### config.mk
export PLATFORM = ihp-sg13g2
export DESIGN_NAME = alu_reservation_station_flat
export DESIGN_NICKNAME = d
export VERILOG_FILES = /design/src/rtl/alu_reservation_station_if.sv /design/src/rtl/alu_reservation_station.sv /design/src/flat_wrapper.sv
export SDC_FILE = /design/constraint.sdc
export NUM_CORES = 1
export LEC_CHECK = 0
export ABC_AREA = 1
export BUFFER_PORTS_ARGS = -buffer_cell sg13g2_buf_1
export CORE_MARGIN = 20
export CORE_UTILIZATION = 61
export DETAILED_ROUTE_END_ITERATION = 12
export PLACE_DENSITY = 0.82
export SLEW_MARGIN = 15
export SYNTH_ARGS = -nofsm -noshare
export SYNTH_HDL_FRONTEND = slang
export SYNTH_SLANG_ARGS = --single-unit
### constraint.sdc
create_clock -name CLK -period 5.95 [get_ports CLK]
set_clock_uncertainty 0.15 [all_clocks]
set_input_delay 1.19 -clock CLK [delete_from_list [all_inputs] [get_ports CLK]]
set_output_delay 1.19 -clock CLK [all_outputs]
set_load 0.02 [all_outputs]
### src/rtl/alu_reservation_station_if.sv
// Dispatch / writeback / issue bundle for the ALU reservation station.
// The RS is the slave; dispatch, writeback and the ALU drive the master side.
interface alu_reservation_station_if #(
  parameter int RS_DEPTH     = 4,
  parameter int LOG_RS_DEPTH = $clog2(RS_DEPTH) + 1
);
  logic                    dispatch_valid;
  logic [47:0]             dispatch_struct;
  logic                    dispatch_ready;
  logic [1:0]              WB_valid;
  logic [1:0][5:0]         WB_phys_reg_tag;
  logic                    issue_valid;
  logic                    issue_ready;
  logic [3:0]              issue_op;
  logic                    issue_itype;
  logic [5:0]              issue_source_0_tag;
  logic [5:0]              issue_source_1_tag;
  logic [5:0]              issue_dest_phys_reg_tag;
  logic [15:0]             issue_imm16;
  logic [4:0]              issue_ROB_index;
  logic                    flush;
  logic [LOG_RS_DEPTH-1:0] count;

  modport master (
    output dispatch_valid, dispatch_struct, WB_valid, WB_phys_reg_tag, issue_ready, flush,
    input  dispatch_ready, issue_valid, issue_op, issue_itype, issue_source_0_tag,
           issue_source_1_tag, issue_dest_phys_reg_tag, issue_imm16, issue_ROB_index, count
  );

  modport slave (
    input  dispatch_valid, dispatch_struct, WB_valid, WB_phys_reg_tag, issue_ready, flush,
    output dispatch_ready, issue_valid, issue_op, issue_itype, issue_source_0_tag,
           issue_source_1_tag, issue_dest_phys_reg_tag, issue_imm16, issue_ROB_index, count
  );
endinterface

### src/rtl/alu_reservation_station.sv
// Age-ordered collapsing reservation station feeding one ALU pipeline.
// Entry 0 is oldest; issue picks the lowest-index entry whose needed sources
// are ready, and everything above the issued slot slides down one place.
// Source byte layout: {needed, ready, phys_reg_tag[5:0]}.
module alu_reservation_station #(
  parameter int RS_DEPTH     = 4,
  parameter int LOG_RS_DEPTH = $clog2(RS_DEPTH) + 1
) (
  input logic                     CLK,
  input logic                     RST,
  alu_reservation_station_if.slave bus
);
  localparam int SEL_W = $clog2(RS_DEPTH);

  typedef struct packed {
    logic       needed;
    logic       ready;
    logic [5:0] tag;
  } src_t;

  typedef struct packed {
    logic [3:0]  op;
    logic        itype;
    src_t        source_0;
    src_t        source_1;
    logic [5:0]  dest_phys_reg_tag;
    logic [15:0] imm16;
    logic [4:0]  ROB_index;
  } rs_entry_t;

  rs_entry_t [RS_DEPTH-1:0] ent_q, ent_d, woken, shifted;
  rs_entry_t                incoming;
  logic [RS_DEPTH-1:0]      elig;
  logic [SEL_W-1:0]         sel;
  logic                     any_elig;
  logic                     issue_fire, dispatch_fire;
  logic [LOG_RS_DEPTH-1:0]  count_q, count_d, enq_slot;

  // Both buses hitting the same tag simply set ready once; unneeded sources stay untouched.
  function automatic src_t wake_src(input src_t s, input logic [1:0] wv,
                                    input logic [1:0][5:0] wt);
    src_t r;
    r = s;
    for (int w = 0; w < 2; w++)
      if (s.needed && wv[w] && (wt[w] == s.tag)) r.ready = 1'b1;
    return r;
  endfunction

  function automatic rs_entry_t wake_ent(input rs_entry_t e, input logic [1:0] wv,
                                         input logic [1:0][5:0] wt);
    rs_entry_t r;
    r          = e;
    r.source_0 = wake_src(e.source_0, wv, wt);
    r.source_1 = wake_src(e.source_1, wv, wt);
    return r;
  endfunction

  // Eligibility and oldest-ready selection look only at registered ready bits,
  // so a writeback can never reach issue in the same cycle.
  always_comb begin
    elig     = '0;
    sel      = '0;
    any_elig = 1'b0;
    for (int i = 0; i < RS_DEPTH; i++)
      elig[i] = (LOG_RS_DEPTH'(i) < count_q) &&
                (!ent_q[i].source_0.needed || ent_q[i].source_0.ready) &&
                (!ent_q[i].source_1.needed || ent_q[i].source_1.ready);
    for (int i = RS_DEPTH - 1; i >= 0; i--)
      if (elig[i]) begin
        sel      = SEL_W'(i);
        any_elig = 1'b1;
      end
  end

  assign bus.dispatch_ready = (count_q < LOG_RS_DEPTH'(RS_DEPTH));
  assign bus.issue_valid    = any_elig && !bus.flush;
  assign issue_fire         = bus.issue_valid && bus.issue_ready;
  assign dispatch_fire      = bus.dispatch_valid && bus.dispatch_ready && !bus.flush;
  assign bus.count          = count_q;

  // Next entry array: wakeup everywhere, collapse above the issued slot, then
  // drop the (bypass-woken) dispatch into the youngest slot.
  always_comb begin
    incoming = wake_ent(rs_entry_t'(bus.dispatch_struct), bus.WB_valid, bus.WB_phys_reg_tag);
    for (int i = 0; i < RS_DEPTH; i++)
      woken[i] = wake_ent(ent_q[i], bus.WB_valid, bus.WB_phys_reg_tag);
    for (int i = 0; i < RS_DEPTH - 1; i++)
      shifted[i] = woken[i+1];
    shifted[RS_DEPTH-1] = woken[RS_DEPTH-1];
    enq_slot = count_q - LOG_RS_DEPTH'(issue_fire);
    ent_d    = woken;
    for (int i = 0; i < RS_DEPTH; i++) begin
      if (issue_fire && (SEL_W'(i) >= sel)) ent_d[i] = shifted[i];
      if (dispatch_fire && (LOG_RS_DEPTH'(i) == enq_slot)) ent_d[i] = incoming;
    end
    if (bus.flush) count_d = '0;
    else count_d = count_q + LOG_RS_DEPTH'(dispatch_fire) - LOG_RS_DEPTH'(issue_fire);
  end

  // State register; flush only needs to zero the count since it defines validity.
  always_ff @(posedge CLK or posedge RST) begin
    if (RST) begin
      ent_q   <= '0;
      count_q <= '0;
    end else begin
      ent_q   <= ent_d;
      count_q <= count_d;
    end
  end

  // Issue data mirrors the selected entry and is forced to zero when nothing is offered.
  always_comb begin
    bus.issue_op                = '0;
    bus.issue_itype             = 1'b0;
    bus.issue_source_0_tag      = '0;
    bus.issue_source_1_tag      = '0;
    bus.issue_dest_phys_reg_tag = '0;
    bus.issue_imm16             = '0;
    bus.issue_ROB_index         = '0;
    if (bus.issue_valid) begin
      bus.issue_op                = ent_q[sel].op;
      bus.issue_itype             = ent_q[sel].itype;
      bus.issue_source_0_tag      = ent_q[sel].source_0.tag;
      bus.issue_source_1_tag      = ent_q[sel].source_1.tag;
      bus.issue_dest_phys_reg_tag = ent_q[sel].dest_phys_reg_tag;
      bus.issue_imm16             = ent_q[sel].imm16;
      bus.issue_ROB_index         = ent_q[sel].ROB_index;
    end
  end
endmodule
### src/flat_wrapper.sv
// flat-port wrapper written by rule: the top's interface ports become plain ports
module alu_reservation_station_flat 
#(
  parameter int RS_DEPTH     = 4,
  parameter int LOG_RS_DEPTH = $clog2(RS_DEPTH) + 1
)
  (CLK, RST, bus_dispatch_valid, bus_dispatch_struct, bus_WB_valid, bus_WB_phys_reg_tag, bus_issue_ready, bus_flush, bus_dispatch_ready, bus_issue_valid, bus_issue_op, bus_issue_itype, bus_issue_source_0_tag, bus_issue_source_1_tag, bus_issue_dest_phys_reg_tag, bus_issue_imm16, bus_issue_ROB_index, bus_count);
  alu_reservation_station_if #(.RS_DEPTH(RS_DEPTH), .LOG_RS_DEPTH(LOG_RS_DEPTH)) bus_i ();
  input logic CLK;
  input logic RST;
  input wire logic [$bits(bus_i.dispatch_valid)-1:0] bus_dispatch_valid;
  input wire logic [$bits(bus_i.dispatch_struct)-1:0] bus_dispatch_struct;
  input wire logic [$bits(bus_i.WB_valid)-1:0] bus_WB_valid;
  input wire logic [$bits(bus_i.WB_phys_reg_tag)-1:0] bus_WB_phys_reg_tag;
  input wire logic [$bits(bus_i.issue_ready)-1:0] bus_issue_ready;
  input wire logic [$bits(bus_i.flush)-1:0] bus_flush;
  output wire logic [$bits(bus_i.dispatch_ready)-1:0] bus_dispatch_ready;
  output wire logic [$bits(bus_i.issue_valid)-1:0] bus_issue_valid;
  output wire logic [$bits(bus_i.issue_op)-1:0] bus_issue_op;
  output wire logic [$bits(bus_i.issue_itype)-1:0] bus_issue_itype;
  output wire logic [$bits(bus_i.issue_source_0_tag)-1:0] bus_issue_source_0_tag;
  output wire logic [$bits(bus_i.issue_source_1_tag)-1:0] bus_issue_source_1_tag;
  output wire logic [$bits(bus_i.issue_dest_phys_reg_tag)-1:0] bus_issue_dest_phys_reg_tag;
  output wire logic [$bits(bus_i.issue_imm16)-1:0] bus_issue_imm16;
  output wire logic [$bits(bus_i.issue_ROB_index)-1:0] bus_issue_ROB_index;
  output wire logic [$bits(bus_i.count)-1:0] bus_count;
  assign bus_i.dispatch_valid = bus_dispatch_valid;
  assign bus_i.dispatch_struct = bus_dispatch_struct;
  assign bus_i.WB_valid = bus_WB_valid;
  assign bus_i.WB_phys_reg_tag = bus_WB_phys_reg_tag;
  assign bus_i.issue_ready = bus_issue_ready;
  assign bus_i.flush = bus_flush;
  assign bus_dispatch_ready = bus_i.dispatch_ready;
  assign bus_issue_valid = bus_i.issue_valid;
  assign bus_issue_op = bus_i.issue_op;
  assign bus_issue_itype = bus_i.issue_itype;
  assign bus_issue_source_0_tag = bus_i.issue_source_0_tag;
  assign bus_issue_source_1_tag = bus_i.issue_source_1_tag;
  assign bus_issue_dest_phys_reg_tag = bus_i.issue_dest_phys_reg_tag;
  assign bus_issue_imm16 = bus_i.issue_imm16;
  assign bus_issue_ROB_index = bus_i.issue_ROB_index;
  assign bus_count = bus_i.count;
  alu_reservation_station #(.RS_DEPTH(RS_DEPTH), .LOG_RS_DEPTH(LOG_RS_DEPTH)) u_core (.CLK(CLK), .RST(RST), .bus(bus_i));
endmodule
# Word-level counts from Yosys, hierarchy flattened

Index checks and enable logic that the tools add are counted.

Memory bits (writable): 0
Bits in read-only memories: 0
Register bits: 195
Bits of input ports: 67
Latch bits: 0
Memories: 0
Word-level logic and storage cells: 207

$mul: 0
Order comparisons: 9
Add/subtract/negate cells: 3
Shift operators: 0
Reduce and logical (&&, ||, !) cells: 82
Equality and inequality tests: 23
Mux-type cells: 45
Div/mod/pow operators: 0
Bitwise operators: 0

Operators with widths:

| cell                                                       | number |
|---|---|
| 2-to-1 mux 48 bit                                          | 7 |
| == test 6 bit                                              | 20 |
| binary-select mux 48 bit (select 2 bit)                    | 1 |
| logical AND 1 bit                                          | 59 |
| 2-to-1 mux 42 bit                                          | 1 |
| 2-to-1 mux 1 bit                                           | 25 |
| 2-to-1 mux 6 bit                                           | 3 |
| 2-to-1 mux 16 bit                                          | 1 |
| logical NOT 1 bit                                          | 9 |
| logical OR 1 bit                                           | 8 |
| 2-to-1 mux 2 bit                                           | 4 |
| nonzero test 4 bit                                         | 2 |
| == test 2 x 3 -> 1 bit, first input constant               | 2 |
| less-than comparator 1 x 3 -> 1 bit, first input constant  | 2 |
| less-than comparator 2 x 3 -> 1 bit, first input constant  | 2 |
| nonzero test 2 bit                                         | 3 |
| subtractor 3 x 1 -> 3 bit                                  | 2 |
| 2-to-1 mux 5 bit                                           | 1 |
| >= comparator 1 x 2 -> 1 bit, first input constant         | 2 |
| 2-to-1 mux 4 bit                                           | 1 |
| adder 3 x 1 -> 3 bit                                       | 1 |
| == test 1 x 3 -> 1 bit, first input constant               | 1 |
| logical NOT 3 bit                                          | 1 |
| less-than comparator 2 x 3 -> 1 bit, second input constant | 1 |
| 3 further kinds                                            | 3 |

# Longest topological paths before layout

Gate-level depths: netlist (run 1).

Word-level depth: 14
Gate-level depth with buffers: 16
Gate-level depth less buffers: 14

# Worst setup path before layout (run 1)

Ideal clock, no wire load.

Kind: input-to-output
Start: input bus_flush
End: output bus_issue_ROB_index[0]
Required time: 4.610 ns
Arrival: 1.799 ns
Slack: 2.811 ns
Path buffers: 1
Stages: 4
Cells stage by stage: a21oi_2 > inv_1 > buf_1 > a221oi_1

Word-level cells in the longest chain between the ends: 3

RTL lines:

| element           | RTL line                       | RTL |
|---|---|---|
| start, declared   | flat_wrapper.sv:16             | `input wire logic [$bits(bus_i.flush)-1:0] bus_flush;` |
| logical NOT 1 bit | alu_reservation_station.sv:76  | `assign bus.issue_valid = any_elig && !bus.flush;` |
| logical AND 1 bit | alu_reservation_station.sv:76  |  |
| 2-to-1 mux 5 bit  | alu_reservation_station.sv:120 | `if (bus.issue_valid) begin` |
| end, declared     | flat_wrapper.sv:25             | `output wire logic [$bits(bus_i.issue_ROB_index)-1:0] bus_issue_ROB_index;` |

No other way between the ends.

# Final worst setup path (run 1)

Start: input bus_flush
End: output bus_issue_imm16[2]

Word-level cells in the longest chain between the ends: 3

RTL lines:

| element           | RTL line                       | RTL |
|---|---|---|
| logical NOT 1 bit | alu_reservation_station.sv:76  |  |
| logical AND 1 bit | alu_reservation_station.sv:76  |  |
| 2-to-1 mux 16 bit | alu_reservation_station.sv:120 |  |
| end, declared     | flat_wrapper.sv:24             | `output wire logic [$bits(bus_i.issue_imm16)-1:0] bus_issue_imm16;` |

No other way between the ends.

==> results.md, run 1 <==
* Cell-internal power at 3.89 mW
* PostCTS Resize Cnt at 0
* Hpwl dp at 44,600 µm
* Number of port buffers at 115
* Final WL at 58,100 µm
* Max-fanout violation count at 1
* Via Count at 13,668
* Hold crit path type: reg -> reg
* Most frequent cells in the layout: nand2_1, nor2_1, buf_1
* Vias/cell at 6.45
* Vias in the first global route at 12,928
* Most used cell, CP: buf_1
* Yosys cell types at 35
* Die area at 0.0576 mm²
* Die H at 240 µm
* Setup crit start kind: primary input
* CP required at 4.61 ns
* Clock sink count at 195
* Fin. Hold Viols at 0
* Outcome: complete, but fails checks
* DRC at 0
* CTS tree: done
* Worst-Margin Slew at 0.349 ns
* Net count after synthesis at 1,969
* CP Cell Sequence: buf_1, a21oi_2, inv_1, buf_1, buf_1, buf_1, buf_1, a221oi_1, buf_1
* Crit-path slowest cell: buf_1
* Core Area at 0.0392 mm²
* Combinational power share at 0.249
* Commonest non-fill, non-tap cell in the layout: nand2_1
* Number of buffers created by CTS at 49
* Switch Pwr at 1.64 mW
* Metal3 routed WL at 25,100 µm
* Max VDD drop at 7330 µV
* Sequential fraction of design power at 0.532
* Max-cap violations at 0
* Total I/O pin count at 116
* RSZ-0062 raised after global routing: no
* Tmin final at 3.92 ns
* Leak at 941 nW
* Final #Nets at 2,185
* Crit path largest cell delay at 0.23 ns
* Final Cycle Share at 0.659
* Drt pass-1 iters at 5
* CP Class: in -> out
* FP Rows at 52
* Violated checks: max-fanout violations
* Slew HR at 0.861
* Initial Util at 0.621
* Starting DRT DRC Count at 1,297
* Sw frac at 0.296
* Synth Warn # at 1
* Place WS at 2.05 ns
* Clk buf depth at 3
* Clock share of power at 0.220
* Gate count after technology mapping at 1,902
* Post-CTS Setup Bufs at 0
* GP Congestion at 0.562
* Slew Viols, Final at 0
* Flip-flop and latch area at 0.00955 mm²
* Largest net degree at the start of global routing at 17
* # Taps at 0
* Register area share after synthesis at 0.392
* Share of layout cells above drive strength 1 at 0.0647
* Post-Syn Area at 0.0244 mm²
* DRT antenna net count at 0
* Area delta synth->final at 7.78%
* CTS HTree Levels at 5
* Fmax achieved at 0.255 GHz
* CTS Hold Bufs at 0
* Synth Register Bits at 195
* Clock slew at reported path FFs at 0.03 ns
* Layout filler cell count at 2,032
* Worst EP arrival at 2.58 ns
* Area of the multi-input gates at 0.0123 mm²
* Power per Cell Area at 210 mW/mm²
* CTS root buf: buf_8
* Setup TNS at 0 ns
* Antenna Cells at 0
* Initial antenna violation count at 0
* Final setup violation count at 0
* Metal4 wire length at 5820 µm
* First-pass GRT wire length at 89,900 µm
* Avg WL per Cell at 27.4 µm
* Syn_area_per_cell at 12.8 µm²
* Aggregate global routing overflow at 0
* Critical path endpoint category: output pin
* Worst skew pair latency at 0.38 ns
* Setup ws final at 2.03 ns
* Die W at 240 µm
* Gr usage total at 0.132
* Crit-path max FO at 8
* Wire length on Metal2 at 26,900 µm
==> stage by stage <==
stage / hold WS [ns] / utilization / std cells / total power [mW] / instance area, µm²
2_1_floorplan: 0.120 / - / 1902 / 3.92 / 24400
3_3_place_gp: 0.132 / 0.631 / 2067 / 4.21 / 24800
3_5_place_dp: 0.134 / 0.631 / 2067 / 4.27 / 24800
4_1_cts: 0.142 / 0.669 / 2119 / 5.49 / 26300
5_1_grt: 0.151 / 0.669 / 2119 / 5.76 / 26300
6_report: 0.142 / 0.669 / 2119 / 5.52 / 26300
==> registers in the layout, indices dropped and copies added, names as in the netlist <==
name	flops
u_core.bus.count	3
u_core.ent_q	192
==> Yosys cell counts, drive strengths merged <==
library cell / n / share of area
buf: 144 / 0.077
a21o: 1 / 0.00052
nand3: 40 / 0.015
nand2: 538 / 0.17
a21oi: 191 / 0.072
xnor2: 20 / 0.012
inv: 110 / 0.025
and2: 3 / 0.0012
nor2: 428 / 0.13
dfrbpq: 195 / 0.39
and4: 2 / 0.0012
nand4: 13 / 0.0058
nor2b: 40 / 0.015
or2: 1 / 0.00037
o21ai: 37 / 0.014
nand3b: 1 / 0.00052
nor4: 12 / 0.0054
a221oi: 39 / 0.023
a22oi: 22 / 0.0098
nand2b: 24 / 0.0089
nor3: 9 / 0.0036
xor2: 32 / 0.019
==> cells by family (layout without fill, tap and decap cells) <==
kind of cell,after synthesis,count (layout),share of synthesized area
AND/OR/NAND/NOR,1111,1111,0.356
flip-flops,195,195,0.392
buffers and inverters,254,471,0.102
XOR/XNOR,52,52,0.0310
AO/OA/AOI/OAI,290,290,0.119
==> metal layers <==
layer   vias to the layer above  share of wire  GRT usage
Metal3                      840           0.43      0.204
Metal2                     6177           0.46      0.325
Metal1                     6629              -          -
Metal5                        -         0.0035          0
Metal4                       22           0.10     0.0136
==> power groups by stage <==
stage	clock network (mW)	logic [mW]	registers, mW
after floorplan	0	1.16	2.76
after global placement	0	1.28	2.93
after detailed placement	0	1.33	2.94
after CTS	1.21	1.35	2.93
after global routing	1.26	1.52	2.98
final	1.21	1.37	2.94
==> path summary, 6_finish.rpt <==
path,from,end,slack [ns],depth (start not counted)
setup / recovery,bus_flush,bus_issue_imm16[2],2.03,9
hold / removal,u_core.ent_q[17]$_DFFE_PP0P_,u_core.ent_q[17]$_DFFE_PP0P_,0.14,2
setup reg to reg,u_core.bus.count[1]$_DFF_PP0_,u_core.ent_q[10]$_DFFE_PP0P_,2.93,16
hold reg to reg,u_core.ent_q[17]$_DFFE_PP0P_,u_core.ent_q[17]$_DFFE_PP0P_,0.14,2
max in group asynchronous,RST,u_core.ent_q[173]$_DFFE_PP0P_,3.37,8
min in group asynchronous,RST,u_core.ent_q[1]$_DFFE_PP0P_,0.95,2
==> area by class of cell <==
cell class | instances | area share
inverter | 110 | 0.0236
sequential | 195 | 0.364
clock inverter | 3 | 0.000622
timing repair buffer | 309 | 0.0854
clock buffer | 49 | 0.0572
multi-input combinational | 1453 | 0.470
==> worst max-delay path, delay by kind of cell <==
kind	cells	cell delay (ns)
AO/OA/AOI/OAI	2	0.15
buffers and inverters	7	1.24
Power figures use the tool's default switching activity.
==> run 2: changes to the inputs <==
--- a/config.mk
+++ b/config.mk
@@ -5,12 +5,12 @@
 export SDC_FILE = /design/constraint.sdc
 export NUM_CORES = 1
 export LEC_CHECK = 0
-export ABC_AREA = 1
+export ABC_AREA = 0
 export BUFFER_PORTS_ARGS = -buffer_cell sg13g2_buf_1
 export CORE_MARGIN = 20
-export CORE_UTILIZATION = 61
+export CORE_UTILIZATION = 55
 export DETAILED_ROUTE_END_ITERATION = 12
-export PLACE_DENSITY = 0.82
+export PLACE_DENSITY = 0.79
 export SLEW_MARGIN = 15
 export SYNTH_ARGS = -nofsm -noshare
 export SYNTH_HDL_FRONTEND = slang
==> constraint.sdc (replaced) <==
create_clock -name CLK -period 3.6 [get_ports CLK]
set_clock_uncertainty 0.15 [all_clocks]
set_input_delay 0.72 -clock CLK [delete_from_list [all_inputs] [get_ports CLK]]
set_output_delay 0.72 -clock CLK [all_outputs]
set_load 0.02 [all_outputs]
==> run 2 against run 1 <==
Compared with the run above:
- the run still ends with max-fanout violations unresolved
- cell count fell by 45%
- synthesized area fell by 9.0%
- routed wire length fell by 24%
- via count fell by 40%
- critical path type is now reg -> out
- largest cell class unchanged
==> results.md, run 2 <==
* Worst-Margin Slew at 0.696 ns
* Via Count at 8,154
* Total I/O pin count at 116
* Post-CTS Setup Bufs at 0
* Vias in the first global route at 8,811
* Worst skew pair latency at 0.38 ns
* Setup crit start kind: flop
* Fin. Hold Viols at 0
* GR Util Metal2 at 0.252
* Outcome: complete, but fails checks
* Die area at 0.0580 mm²
* Layout filler cell count at 1,898
* Leak at 1140 nW
* Crit path largest cell delay at 0.32 ns
* Sw frac at 0.229
* Max-fanout violation count at 1
* Ys flop type: dfrbpq_1
* Switch Pwr at 2.03 mW
* CTS root buf: buf_8
* Max VDD drop at 6180 µV
* Core Area at 0.0394 mm²
* GRT Max-Usage Layer: Metal2
* Area contributors post-synth: dfrbpq_1, mux2_1, mux4_1, xor2_1, xnor2_1
* Avg WL per Cell at 38.1 µm
* Worst hold stages at 1
* Most frequent cells in the layout: mux2_1, buf_1, dfrbpq_1
* Gr usage total at 0.101
* Initial Util at 0.563
* R2R cell count at 7
* Largest register FFs at 192
* Violated checks: max-fanout violations
* Die H at 241 µm
* Top reg by flops: u_core.ent_q
* Clk buf depth at 3
* Crit-path max FO at 8
* Clock slew at reported path FFs at 0.03 ns
* Post-Syn Area at 0.0222 mm²
* Synth Register Bits at 195
* Critical path endpoint category: output pin
* Final #Nets at 1,225
* Yosys top cell area share at 0.430
* CP required at 2.73 ns
* Setup TNS at 0 ns
* First-pass GRT wire length at 67,200 µm
* Final WL at 44,200 µm
* Flip-flop and latch area at 0.00955 mm²
* Area delta synth->final at 8.09%
* Tmin final at 3.33 ns
* Number of port buffers at 115
* Slew HR at 0.722
* Antenna Cells at 0
* Power per Cell Area at 370 mW/mm²
* Crit-path slowest cell: nor2_1
* Power after layout at 8.87 mW
* RSZ-0062 raised after global routing: no
* Net count after synthesis at 1,062
* DRT antenna net count at 0
* CTS HTree Levels at 5
* Gate count after technology mapping at 995
* R2R Setup Slk at 1.20 ns
* Combinational power share at 0.244
* Metal4 wire length at 1060 µm
* Register area share after synthesis at 0.430
* Metal3 routed WL at 19,900 µm
* Largest net degree at the start of global routing at 17
* Hold crit path type: reg -> reg
* Count leader, synth: mux2_1
* Final Cycle Share at 0.925
* Share of layout cells above drive strength 1 at 0.0561
* Hpwl dp at 33,400 µm
* Commonest non-fill, non-tap cell in the layout: mux2_1
* CTS Hold Bufs at 0
* Slew Viols, Final at 0
* Cell-internal power at 6.84 mW
* Die W at 241 µm
* CP Cell Sequence: nor2_1, a221oi_1, a21oi_1, nor2_1, buf_2, buf_1, mux4_1, and2_1, buf_1
* DRC at 0
* Area of the multi-input gates at 0.0111 mm²
* Aggregate global routing overflow at 0
* Starting DRT DRC Count at 311
* Synth Warn # at 1
* Max-cap violations at 0
* Final setup violation count at 0
* Metal4 GRT Util at 0.00150
* CTS tree: done
* FP Rows at 52
* Number of buffers created by CTS at 49
* PostCTS Resize Cnt at 0
* CP Class: reg -> out
* Fmax achieved at 0.300 GHz
* Initial antenna violation count at 0
* Clock sink count at 195
* Area leader, netlist: dfrbpq_1
* Vias/cell at 7.04
* Syn_area_per_cell at 22.3 µm²
* Sequential fraction of design power at 0.531
* GR Util Metal3 at 0.160
* Wire length on Metal2 at 23,200 µm
* Worst EP arrival at 2.46 ns
* # Taps at 0
* Clock share of power at 0.225
* Yosys cell types at 36
* Drt pass-1 iters at 4
* Synth top cells by count: mux2_1, dfrbpq_1, buf_1
* GP Congestion at 0.519
==> run 2: kinds of logic (layout without fill, tap and decap cells) <==
family                    Yosys count  count (layout)  share of synthesized area
AOI/OAI and AO/OA                  21              21                     0.0105
DFF                               195             195                      0.430
muxes                             378             378                      0.349
xor gates and xnor gates          120             120                     0.0785
and+or+nand+nor                   144             144                     0.0627
buffers and inverters             137             301                     0.0693
==> run 2: per-stage QoR <==
| stage | std cells | cell area [µm²] | hold WS, ns | utilization | setup WS [ns] |
|---|---|---|---|---|---|
| 2_1_floorplan | 995 | 22200 | 0.159 | - | 0.842 |
| 3_3_place_gp | 1107 | 22500 | 0.173 | 0.570 | 0.788 |
| 3_5_place_dp | 1107 | 22500 | 0.175 | 0.570 | 0.690 |
| 4_1_cts | 1159 | 24000 | 0.182 | 0.608 | 0.256 |
| 5_1_grt | 1159 | 24000 | 0.193 | 0.608 | 0.156 |
| 6_report | 1159 | 24000 | 0.178 | 0.608 | 0.269 |
==> run 2: power by group through the flow <==
stage,Sequential (mW),Combinational (mW),Clock (mW)
final,4.71,2.16,2.00
after global routing,4.79,2.32,2.10
after CTS,4.70,2.15,2.01
after detailed placement,4.72,2.12,0
after global placement,4.70,2.08,0
after floorplan,4.43,1.96,0
==> run 2: path summary, 6_finish.rpt <==
check / start / end
setup / recovery: u_core.bus.count[2]$_DFF_PP0_ / bus_issue_ROB_index[4]
hold / removal: u_core.ent_q[190]$_DFFE_PP0P_ / u_core.ent_q[190]$_DFFE_PP0P_
setup reg to reg: u_core.bus.count[2]$_DFF_PP0_ / u_core.ent_q[62]$_DFFE_PP0P_
hold reg to reg: u_core.ent_q[190]$_DFFE_PP0P_ / u_core.ent_q[190]$_DFFE_PP0P_
max in group asynchronous: RST / u_core.ent_q[138]$_DFFE_PP0P_
min in group asynchronous: RST / u_core.ent_q[166]$_DFFE_PP0P_
==> run 2: worst max-delay path, delay by kind of cell, from the launching register on <==
family,cells,cell delay (ns)
AO/OA/AOI/OAI,2,0.38
buffers and inverters,3,0.67
flip-flops,1,0.26
multiplexers,1,0.30
AND/OR/NAND/NOR,3,0.48
==> run 2: layout make-up <==
class / instances / share of cell area
multi-input combinational: 663 / 0.463
sequential: 195 / 0.398
timing repair buffer: 238 / 0.0726
clock buffer: 49 / 0.0627
inverter: 11 / 0.00287
clock inverter: 3 / 0.000681
==> run 2: layer usage <==
| metal | vias up | part of all wire |
|---|---|---|
| Metal5 | - | 0.00057 |
| Metal1 | 4071 | - |
| Metal3 | 160 | 0.45 |
| Metal4 | 2 | 0.024 |
| Metal2 | 3921 | 0.53 |
==> run 3: changes to the inputs <==
--- a/config.mk
+++ b/config.mk
@@ -8,9 +8,10 @@
 export ABC_AREA = 0
 export BUFFER_PORTS_ARGS = -buffer_cell sg13g2_buf_1
 export CORE_MARGIN = 20
-export CORE_UTILIZATION = 55
+export CORE_UTILIZATION = 45
+export CTS_CLUSTER_SIZE = 7
 export DETAILED_ROUTE_END_ITERATION = 12
-export PLACE_DENSITY = 0.79
+export PLACE_DENSITY = 0.67
 export SLEW_MARGIN = 15
 export SYNTH_ARGS = -nofsm -noshare
 export SYNTH_HDL_FRONTEND = slang
==> run 3 against run 2 <==
Compared with the run above:
- the flow still finishes with violations (max-fanout violations)
- clock-buffer cell count is the same
- sequential power about the same
- total power shrank 0.41%
- sequential cell count unchanged
- via count down 2.3%
- routed wire length is 1.8% higher
- utilization fell by 11 points
- clock power about the same
- die area is 18% higher
- critical path depth shrank 1
- first-iteration DRC count fell by 15%
- maximum frequency is 2.6% higher
==> results.md, run 3 (synthesis gave the netlist of run 2 again) <==
* Max-fanout violation count at 1
* Vias/cell at 6.89
* Hpwl dp at 34,000 µm
* Power per Cell Area at 368 mW/mm²
* Via Count at 7,964
* Sequential fraction of design power at 0.533
* CTS Hold Bufs at 0
* Die W at 262 µm
* DRT antenna net count at 0
* Commonest non-fill, non-tap cell in the layout: mux2_1
* PostCTS Resize Cnt at 0
* First-pass GRT wire length at 68,400 µm
* CP required at 2.73 ns
* Drt pass-1 iters at 4
* Aggregate global routing overflow at 0
* Final WL at 45,000 µm
* FP Rows at 58
* Hold crit path type: reg -> reg
* Max-cap violations at 0
* Number of buffers created by CTS at 49
* Area delta synth->final at 8.13%
* Flip-flop and latch area at 0.00955 mm²
* Sw frac at 0.225
* Violated checks: max-fanout violations
* Fmax achieved at 0.308 GHz
* Die H at 262 µm
* Final setup violation count at 0
* CTS root buf: buf_8
* Clk buf depth at 3
* RSZ-0062 raised after global routing: no
* Setup ws final at 0.355 ns
* Crit-path max FO at 8
* Total I/O pin count at 116
* Place WS at 0.689 ns
* Worst-Margin Slew at 0.612 ns
* Worst EP arrival at 2.38 ns
* Outcome: complete, but fails checks
* Gr usage total at 0.0871
* Most frequent cells in the layout: mux2_1, buf_1, dfrbpq_1
* Top reg by flops: u_core.ent_q
* Worst skew pair latency at 0.37 ns
* Layout filler cell count at 2,658
* Critical path endpoint category: output pin
* Setup crit start kind: flop
* Largest register FFs at 192
* CP Class: reg -> out
* Core Area at 0.0486 mm²
* Clock slew at reported path FFs at 0.03 ns
* Worst hold stages at 1
* R2R cell count at 8
* Final #Nets at 1,222
* Starting DRT DRC Count at 264
* Post-CTS Setup Bufs at 0
* R2R Setup Slk at 1.11 ns
* Cell-internal power at 6.84 mW
* Antenna Cells at 0
* CTS HTree Levels at 5
* Slew HR at 0.756
* Combinational power share at 0.240
* Tmin final at 3.25 ns
* Die area at 0.0687 mm²
* Switch Pwr at 1.99 mW
* Setup TNS at 0 ns
* CTS tree: done
* Clock sink count at 195
* Avg WL per Cell at 38.9 µm
* Fin. Hold Viols at 0
* GP Congestion at 0.524
* Clock share of power at 0.227
* Slew Viols, Final at 0
* Area of the multi-input gates at 0.0111 mm²
* Number of port buffers at 115
* Leak at 1700 nW
* Initial Util at 0.456
* DRC at 0
* Initial antenna violation count at 0
* Largest net degree at the start of global routing at 17
* # Taps at 0
* Final Cycle Share at 0.901
* Max VDD drop at 3050 µV
* Share of layout cells above drive strength 1 at 0.0631
* Vias in the first global route at 8,897
==> run 3: changes by cell type in the layout (fill, tap and decap cells not counted), sizes merged <==
cell  before  now
buf      287  284
==> run 3: path summary, 6_finish.rpt <==
check | start | end
worst max-delay path | u_core.bus.count[2]$_DFF_PP0_ | bus_issue_imm16[4]
worst min-delay path | u_core.ent_q[159]$_DFFE_PP0P_ | u_core.ent_q[159]$_DFFE_PP0P_
worst max register to register | u_core.bus.count[2]$_DFF_PP0_ | u_core.ent_q[2]$_DFFE_PP0P_
worst min register to register | u_core.ent_q[159]$_DFFE_PP0P_ | u_core.ent_q[159]$_DFFE_PP0P_
max in group asynchronous | RST | u_core.ent_q[44]$_DFFE_PP0P_
min in group asynchronous | RST | u_core.ent_q[77]$_DFFE_PP0P_
==> run 3: per-layer routing <==
metal   global-route usage  vias up  wire length, µm
Metal4                   0        0             1250
Metal1                   -     4047                -
Metal3               0.150      121            21700
Metal2               0.203     3796            22100
Metal5                   0        -                0
==> run 3: metrics by stage <==
step | cells | power, mW | hold WS (ns) | cell area (µm²) | util
5_1_grt | 1156 | 9.21 | 0.194 | 24000 | 0.494
2_1_floorplan | 995 | 6.39 | 0.159 | 22200 | -
4_1_cts | 1156 | 8.86 | 0.184 | 24000 | 0.494
6_report | 1156 | 8.83 | 0.181 | 24000 | 0.494
3_3_place_gp | 1104 | 6.81 | 0.175 | 22500 | 0.462
3_5_place_dp | 1104 | 6.83 | 0.176 | 22500 | 0.462
==> run 3: cell type report <==
type | count | share of cell area
inverter | 11 | 0.00287
multi-input combinational | 663 | 0.463
timing repair buffer | 235 | 0.0730
clock buffer | 49 | 0.0627
clock inverter | 3 | 0.000681
sequential | 195 | 0.398
==> run 3: power groups by stage <==
stage          sequential (mW)  combinational (mW)  clock (mW)
2_1_floorplan             4.43                1.96           0
3_3_place_gp              4.72                2.09           0
3_5_place_dp              4.72                2.10           0
4_1_cts                   4.70                2.13        2.03
5_1_grt                   4.79                2.30        2.12
6_report                  4.70                2.12        2.01
==> run 3: worst max-delay path, cell delays in order, from the launching register on <==
cell and delay (ns):
dfrbpq_1 0.27, nor2_1 0.09, a221oi_1 0.29, a21oi_1 0.09
nor2_1 0.37, buf_1 0.38, mux4_1 0.32, and2_1 0.08
buf_1 0.11
